File: src/rtl/reg_bus_read_sequencer_if.sv
// Interface between the register-bus read sequencer and its environment.
// It carries the request stream, the shared tri-state bus, and the sampled-word stream.
interface reg_bus_read_sequencer_if #(
  parameter int unsigned NrOfBits = 8,
  parameter int unsigned NrOfRegs = 4,
  parameter int unsigned IdxBits  = 2,
  parameter int unsigned CntBits  = 3
);
  logic                Tick;
  logic                ReqValid;
  logic                ReqReady;
  logic [IdxBits-1:0]  ReqStart;
  logic [CntBits-1:0]  ReqCount;
  logic [NrOfRegs-1:0] cs;
  logic [NrOfBits-1:0] BusIn;
  logic                OutValid;
  logic                OutReady;
  logic [NrOfBits-1:0] OutData;
  logic [IdxBits-1:0]  OutIndex;
  logic                OutLast;
  logic                Busy;

  modport master (
    input  Tick, ReqValid, ReqStart, ReqCount, BusIn, OutReady,
    output ReqReady, cs, OutValid, OutData, OutIndex, OutLast, Busy
  );

  modport slave (
    output Tick, ReqValid, ReqStart, ReqCount, BusIn, OutReady,
    input  ReqReady, cs, OutValid, OutData, OutIndex, OutLast, Busy
  );
endinterface

File: src/rtl/reg_bus_read_sequencer.sv
// Burst reader for the shared tri-state register bus.
// It selects one register at a time, with a settle cycle and a turnaround cycle, then streams out each sampled word.
module reg_bus_read_sequencer #(
  parameter int unsigned NrOfBits = 8,
  parameter int unsigned NrOfRegs = 4,
  parameter int unsigned IdxBits  = 2,
  parameter int unsigned CntBits  = 3
) (
  input  logic                          Clock,
  input  logic                          Reset,
  reg_bus_read_sequencer_if.master      bus
);

  localparam int unsigned LastIdx = NrOfRegs - 1;

  typedef enum logic [2:0] {
    S_IDLE   = 3'd0,
    S_SELECT = 3'd1,
    S_SAMPLE = 3'd2,
    S_HOLD   = 3'd3,
    S_TURN   = 3'd4
  } state_t;

  state_t              r_state, w_state_nxt;
  logic [IdxBits-1:0]  r_idx, w_idx_nxt;
  logic [CntBits-1:0]  r_rem, w_rem_nxt;
  logic [NrOfRegs-1:0] r_cs, w_cs_nxt;
  logic                r_out_valid, w_out_valid_nxt;
  logic [NrOfBits-1:0] r_out_data, w_out_data_nxt;
  logic [IdxBits-1:0]  r_out_index, w_out_index_nxt;
  logic                r_out_last, w_out_last_nxt;
  logic                r_req_ready, w_req_ready_nxt;
  logic                r_busy, w_busy_nxt;

  logic [IdxBits-1:0]  w_start;
  logic [CntBits-1:0]  w_count;
  logic [IdxBits-1:0]  w_idx_inc;
  logic                w_handshake;
  logic                w_sel;

  // Normalise the request: an out-of-range start folds back, and an oversized count clamps to NrOfRegs.
  always_comb begin
    w_start = bus.ReqStart;
    if (32'(bus.ReqStart) >= NrOfRegs) begin
      w_start = IdxBits'(32'(bus.ReqStart) - NrOfRegs);
    end
    w_count = bus.ReqCount;
    if (32'(bus.ReqCount) > NrOfRegs) begin
      w_count = CntBits'(NrOfRegs);
    end
    w_idx_inc   = (32'(r_idx) == LastIdx) ? '0 : r_idx + IdxBits'(1);
    w_handshake = r_out_valid & bus.OutReady;
  end

  // State and registered outputs
  always_ff @(posedge Clock) begin
    if (Reset) begin
      r_state     <= S_IDLE;
      r_idx       <= '0;
      r_rem       <= '0;
      r_cs        <= '1;
      r_out_valid <= 1'b0;
      r_out_data  <= '0;
      r_out_index <= '0;
      r_out_last  <= 1'b0;
      r_req_ready <= 1'b1;
      r_busy      <= 1'b0;
    end else begin
      r_state     <= w_state_nxt;
      r_idx       <= w_idx_nxt;
      r_rem       <= w_rem_nxt;
      r_cs        <= w_cs_nxt;
      r_out_valid <= w_out_valid_nxt;
      r_out_data  <= w_out_data_nxt;
      r_out_index <= w_out_index_nxt;
      r_out_last  <= w_out_last_nxt;
      r_req_ready <= w_req_ready_nxt;
      r_busy      <= w_busy_nxt;
    end
  end

  // Next state. Only the HOLD handshake may advance without Tick.
  always_comb begin
    w_state_nxt = r_state;
    w_idx_nxt   = r_idx;
    w_rem_nxt   = r_rem;
    unique case (r_state)
      S_IDLE: begin
        if (bus.Tick && bus.ReqValid) begin
          w_idx_nxt = w_start;
          w_rem_nxt = w_count;
          if (w_count != '0) w_state_nxt = S_SELECT;
        end
      end
      S_SELECT: if (bus.Tick) w_state_nxt = S_SAMPLE;
      S_SAMPLE: begin
        if (bus.Tick) begin
          w_state_nxt = S_HOLD;
          w_rem_nxt   = r_rem - CntBits'(1);
        end
      end
      S_HOLD: if (w_handshake) w_state_nxt = S_TURN;
      S_TURN: begin
        if (bus.Tick) begin
          if (r_rem != '0) begin
            w_idx_nxt   = w_idx_inc;
            w_state_nxt = S_SELECT;
          end else begin
            w_state_nxt = S_IDLE;
          end
        end
      end
      default: w_state_nxt = S_IDLE;
    endcase
  end

  // Output next-values. The cs decode uses only in-range bits, so at most one select is ever low.
  always_comb begin
    w_out_valid_nxt = r_out_valid;
    w_out_data_nxt  = r_out_data;
    w_out_index_nxt = r_out_index;
    w_out_last_nxt  = r_out_last;
    w_sel           = (w_state_nxt == S_SELECT) || (w_state_nxt == S_SAMPLE);
    w_cs_nxt        = '1;
    for (int unsigned i = 0; i < NrOfRegs; i++) begin
      w_cs_nxt[i] = !(w_sel && (32'(w_idx_nxt) == i));
    end
    if ((r_state == S_SAMPLE) && bus.Tick) begin
      w_out_valid_nxt = 1'b1;
      w_out_data_nxt  = bus.BusIn;
      w_out_index_nxt = r_idx;
      w_out_last_nxt  = (r_rem == CntBits'(1));
    end else if ((r_state == S_HOLD) && w_handshake) begin
      w_out_valid_nxt = 1'b0;
    end
    w_req_ready_nxt = (w_state_nxt == S_IDLE);
    w_busy_nxt      = (w_state_nxt != S_IDLE);
  end

  assign bus.ReqReady = r_req_ready;
  assign bus.Busy     = r_busy;
  assign bus.cs       = r_cs;
  assign bus.OutValid = r_out_valid;
  assign bus.OutData  = r_out_data;
  assign bus.OutIndex = r_out_index;
  assign bus.OutLast  = r_out_last;

endmodule

File: src/flat_wrapper.sv
// flat-port wrapper written by rule: the top's interface ports become plain ports
module reg_bus_read_sequencer_flat 
#(
  parameter int unsigned NrOfBits = 8,
  parameter int unsigned NrOfRegs = 4,
  parameter int unsigned IdxBits  = 2,
  parameter int unsigned CntBits  = 3
)
  (Clock, Reset, bus_Tick, bus_ReqValid, bus_ReqStart, bus_ReqCount, bus_BusIn, bus_OutReady, bus_ReqReady, bus_cs, bus_OutValid, bus_OutData, bus_OutIndex, bus_OutLast, bus_Busy);
  reg_bus_read_sequencer_if #(.NrOfBits(NrOfBits), .NrOfRegs(NrOfRegs), .IdxBits(IdxBits), .CntBits(CntBits)) bus_i ();
  input  logic Clock;
  input  logic Reset;
  input wire logic [$bits(bus_i.Tick)-1:0] bus_Tick;
  input wire logic [$bits(bus_i.ReqValid)-1:0] bus_ReqValid;
  input wire logic [$bits(bus_i.ReqStart)-1:0] bus_ReqStart;
  input wire logic [$bits(bus_i.ReqCount)-1:0] bus_ReqCount;
  input wire logic [$bits(bus_i.BusIn)-1:0] bus_BusIn;
  input wire logic [$bits(bus_i.OutReady)-1:0] bus_OutReady;
  output wire logic [$bits(bus_i.ReqReady)-1:0] bus_ReqReady;
  output wire logic [$bits(bus_i.cs)-1:0] bus_cs;
  output wire logic [$bits(bus_i.OutValid)-1:0] bus_OutValid;
  output wire logic [$bits(bus_i.OutData)-1:0] bus_OutData;
  output wire logic [$bits(bus_i.OutIndex)-1:0] bus_OutIndex;
  output wire logic [$bits(bus_i.OutLast)-1:0] bus_OutLast;
  output wire logic [$bits(bus_i.Busy)-1:0] bus_Busy;
  assign bus_i.Tick = bus_Tick;
  assign bus_i.ReqValid = bus_ReqValid;
  assign bus_i.ReqStart = bus_ReqStart;
  assign bus_i.ReqCount = bus_ReqCount;
  assign bus_i.BusIn = bus_BusIn;
  assign bus_i.OutReady = bus_OutReady;
  assign bus_ReqReady = bus_i.ReqReady;
  assign bus_cs = bus_i.cs;
  assign bus_OutValid = bus_i.OutValid;
  assign bus_OutData = bus_i.OutData;
  assign bus_OutIndex = bus_i.OutIndex;
  assign bus_OutLast = bus_i.OutLast;
  assign bus_Busy = bus_i.Busy;
  reg_bus_read_sequencer #(.NrOfBits(NrOfBits), .NrOfRegs(NrOfRegs), .IdxBits(IdxBits), .CntBits(CntBits)) u_core (.Clock(Clock), .Reset(Reset), .bus(bus_i));
endmodule
File: config.mk
export PLATFORM = asap7
export DESIGN_NAME = reg_bus_read_sequencer_flat
export DESIGN_NICKNAME = d
export VERILOG_FILES = /design/src/rtl/reg_bus_read_sequencer_if.sv /design/src/rtl/reg_bus_read_sequencer.sv /design/src/flat_wrapper.sv
export SDC_FILE = /design/constraint.sdc
export NUM_CORES = 1
export LEC_CHECK = 0
export BUFFER_PORTS_ARGS = -buffer_cell BUFx2_ASAP7_75t_R
export CORE_MARGIN = 1
export CORE_UTILIZATION = 30
export CORNER = TC
export CTS_BUF_LIST = BUFx8_ASAP7_75t_R
export DETAILED_ROUTE_END_ITERATION = 6
export PLACE_DENSITY_LB_ADDON = 0.2
export SLEW_MARGIN = 40
export SYNTH_ARGS = -nofsm -noshare
export SYNTH_HDL_FRONTEND = slang
export SYNTH_SLANG_ARGS = --single-unit
File: constraint.sdc
# times in ps, capacitances in fF
create_clock -name Clock -period 230 [get_ports Clock]
set_input_delay 23 -clock Clock [delete_from_list [all_inputs] [get_ports Clock]]
set_output_delay 23 -clock Clock [all_outputs]
set_load 10 [all_outputs]
==> metrics.md <==
| Metric | Value |
|---|---|
| Outcome | finished, violations left |
| Violated checks | setup timing |
| Overflow left after global routing | 0 |
| CP endpoint kind | flip-flop |
| Primary FF master, synth | DFFHQNx1_ASAP7_75t_R |
| Placed wire-length estimate after detailed placement | about 300 µm |
| P per Cell Area | between 10,000 and 15,000 mW/mm² |
| Share of final-layout standard cells stronger than drive strength 1 | around half |
| CP Data Required Time | around 270 ps |
| Maximum buffer depth of the clock tree | 2 |
| Count of routing violations after the opening detailed-route iteration | 27 |
| Final-layout worst hold slack | ~9.9 ps |
| Number of vias per cell | around 5.6 |
| Most area-hungry cell type in the Yosys netlist | DFFHQNx1_ASAP7_75t_R |
| H-tree depth reported by CTS | 1 |
| Post-synthesis instance area | between 15 and 20 µm² |
| Largest voltage drop on the vdd net | approximately 3300 µV |
| Reg2Reg Capture Point | u_core.bus.cs[0] |
| Worst Skew | between 2 and 2.5 ps |
| Via Count | around 1,400 |
| Post-Route Utilization | about two fifths |
| Number of inserted diodes | 0 |
| Syn-to-layout area delta | 32.2% |
| Final Critical Period | roughly 240 ps |
| Share of flip-flops with an asynchronous set or reset after synthesis | 0% |
| Period utilisation layout | 103% |
| CTS tree | done |
| Dominant cell type by count on the critical path | OR3x1_ASAP7_75t_R |
| Cells after Synth | 151 |
| Number of library cell types mapped by synthesis | 28 |
| Cell leakage power | 25.6 nW |
| Final net count | 220 |
| Setup TNS | -19.1 ps |
| ANT nets after route | 0 |
| Global-route wire length before repair | just over 600 µm |
| Highest Clock Rate | about 4200 MHz |
| Largest net degree at the start of global routing | 19 |
| Tightest Pin Transition | roughly 110 ps |
| Slew Limit Fails | 0 |
| Critical Path Source Type | flip-flop |
| Synthesized flop and latch total | 26 |
| Reg2reg start | u_core.r_state[0] |
| Initial standard-cell utilization of the core | between 30% and 40% |
| Critical Path Source | u_core.r_state[0] |
| Worst path arrival time | ~280 ps |
| Mean post-synth cell area | 0.124 µm² |
| Critical path buffers and inverters | 0 |
| Hold Vio Cnt, Final | 0 |
| Clock transition at path regs | 18 ps |
| Last weighted congestion value of the routability-driven placer | around 0.49 |
| Kind of critical path | reg2reg |
| Path length in cells of the critical path | 5 |
| Max-capacitance violation count | 0 |
| Drc violations | 0 |
| Depth of the worst register-to-register path | 5 |
| Most area-consuming cells after synthesis | DFFHQNx1_ASAP7_75t_R 40%, OA211x2_ASAP7_75t_R 8.1%, INVx1_ASAP7_75t_R 6.8% |
| Number of sinks on the clock net | 26 |
| Worst-path cell chain | AND4x1 > AND2x2 > AO32x1 > OR3x1 > OR3x1 |
| Yosys warning count | 1 |
| Final setup slack of the worst path | -6.86 ps |
| Die extent in y | ~9.9 µm |
| Input/output buffers | 35 |
| CTS root buffer | BUFx8_ASAP7_75t_R |
| Commonest cells in the netlist | 29 x INVx1_ASAP7_75t_R, 26 x DFFHQNx1_ASAP7_75t_R, 13 x OA211x2_ASAP7_75t_R |
| Total die area | roughly 100 µm² |
| Setup repair after global routing missed its margin | true |
| Area fraction of the dominant cell type after synthesis | ~40% |
| Maximum single-stage delay on the critical path | just over 70 ps |
| WL final | between 300 and 400 µm |
| Hold crit path type | in2reg |
| Detailed-router iteration count before antenna repair | 3 |
| Core area | between 50 and 60 µm² |
| Maximum net fanout on the critical path | 5 |
| Gr usage total | 4.76% |
| Capturing element of the worst setup path | u_core.bus.cs[0] |
| Post-Syn Nets | around 170 |
| CTS buffer count | 3 |
| Flop-to-flop setup slack | -7 ps |
| Number of core rows | 28 |
| Total Power | around 0.00030 W |
| Cell type group with the largest total delay on the critical path | simple AND/OR/NAND/NOR gates |
| Width of the die | 9.91 µm |
| Cell with the largest stage delay on the worst path | DFFHQNx2_ASAP7_75t_R |
| Skew-Pair Late Insertion Delay | between 40 and 50 ps |
| # IOs | 36 |
| Via count of the first global-routing pass | 1,445 |
| Setup violation total in the final timing report | 5 |
| Average wire per cell in the routed design | around 1.4 µm |
| Proportion of synthesized chip area in sequential cells | between 40% and 50% |
| Worst slew slack as a fraction of its limit | about two thirds |
| Count leader, synth | INVx1_ASAP7_75t_R |
-- tightest hold or removal path: cells and delay by family --
kind	cells	cell delay (ps)
buffers and inverters	2	36
AOI/OAI and AO/OA	1	10
-- placed cells by master (no fill, tap or decap), types with 2 or more instances in the layout --
cell	synthesis	routed
AO21x1_ASAP7_75t_R	6	6
DFFHQNx2_ASAP7_75t_R	0	2
INVx1_ASAP7_75t_R	29	28
AND2x2_ASAP7_75t_R	9	9
OA211x2_ASAP7_75t_R	13	13
OAI21x1_ASAP7_75t_R	3	3
NOR2x1_ASAP7_75t_R	4	4
DFFHQNx1_ASAP7_75t_R	26	24
NAND2x1_ASAP7_75t_R	3	3
BUFx3_ASAP7_75t_R	3	14
AND4x1_ASAP7_75t_R	7	7
AOI21x1_ASAP7_75t_R	3	3
OR3x1_ASAP7_75t_R	8	8
AO32x1_ASAP7_75t_R	2	2
BUFx6f_ASAP7_75t_R	1	3
OA21x2_ASAP7_75t_R	7	7
OR2x2_ASAP7_75t_R	9	8
BUFx2_ASAP7_75t_R	3	36
BUFx8_ASAP7_75t_R	0	3
AND3x1_ASAP7_75t_R	5	4
-- power breakdown --
part           internal [W]  switching [W]
clock             0.0000465      0.0000435
combinational     0.0000272      0.0000365
sequential         0.000142     0.00000328
-- layer usage --
metal  part of all wire [%]  vias to the layer above  routed length [µm]  GRT usage (%)
M3                       45                       52                 167           9.37
M5                      4.6                        0                  17           2.02
M4                      6.2                       17                  23           1.57
M2                       44                      766                 162           10.2
M1                        -                      606                   -              -
M7                        0                        -                   0              0
M6                        0                        0                   0              0
-- sequential cells by signal, indices dropped and copies added, names as in the netlist --
signal and count:
u_core.r_state 3, u_core.r_rem 3, u_core.bus.OutIndex 2, u_core.bus.Busy 1, u_core.bus.cs 4, u_core.bus.OutData 8, u_core.bus.OutValid 1, u_core.bus.OutLast 1
u_core.r_idx 2, u_core.bus.ReqReady 1
-- how the worst min path moves through the flow --
stage	from	to	depth (start not counted)
6_report	Reset	u_core.bus.Busy	3
5_1_grt	Reset	u_core.bus.Busy	3
4_1_cts	Reset	u_core.bus.Busy	3
3_5_place_dp	Reset	u_core.r_state[0]	2
3_3_place_gp	Reset	u_core.bus.Busy	2
2_1_floorplan	Reset	u_core.r_state[0]	1
-- kinds of logic (layout without fill, tap and decap cells) --
group	Yosys count	in the layout	share of synthesized area (%)
compound gates	38	38	23.7
flops	26	26	40.4
buf+inv	37	87	10.6
simple gates	50	50	25.3
-- stage by stage --
step	instance area (µm²)	instances	setup slack, ps
after floorplan	18.8	151	-5.97
after global placement	23.7	249	0.180
after detailed placement	23.7	249	-6.68
after CTS	24.5	255	-4.86
after global routing	24.8	257	-10.7
final	24.8	257	-6.86
-- cell type report --
cell class	instances	area (µm²)
sequential	26	7.61
clock buffer	3	0.525
tap	56	1.63
inverter	30	1.37
clock inverter	1	0.0729
multi-input combinational	88	9.30
timing repair buffer	53	4.29
fill	328	34.4
-- timing repair --
item | 4_1_cts | 5_1_grt
endpoints found under the setup margin | 4 | 6
pin swaps | 5 | 6
resized for setup | 0 | 2
endpoints found under the hold margin | 3 | 0
setup buffers | 1 | 2
cloned | 0 | 0
hold buffers | 1 | 0
(Power assumes the default switching activity.)
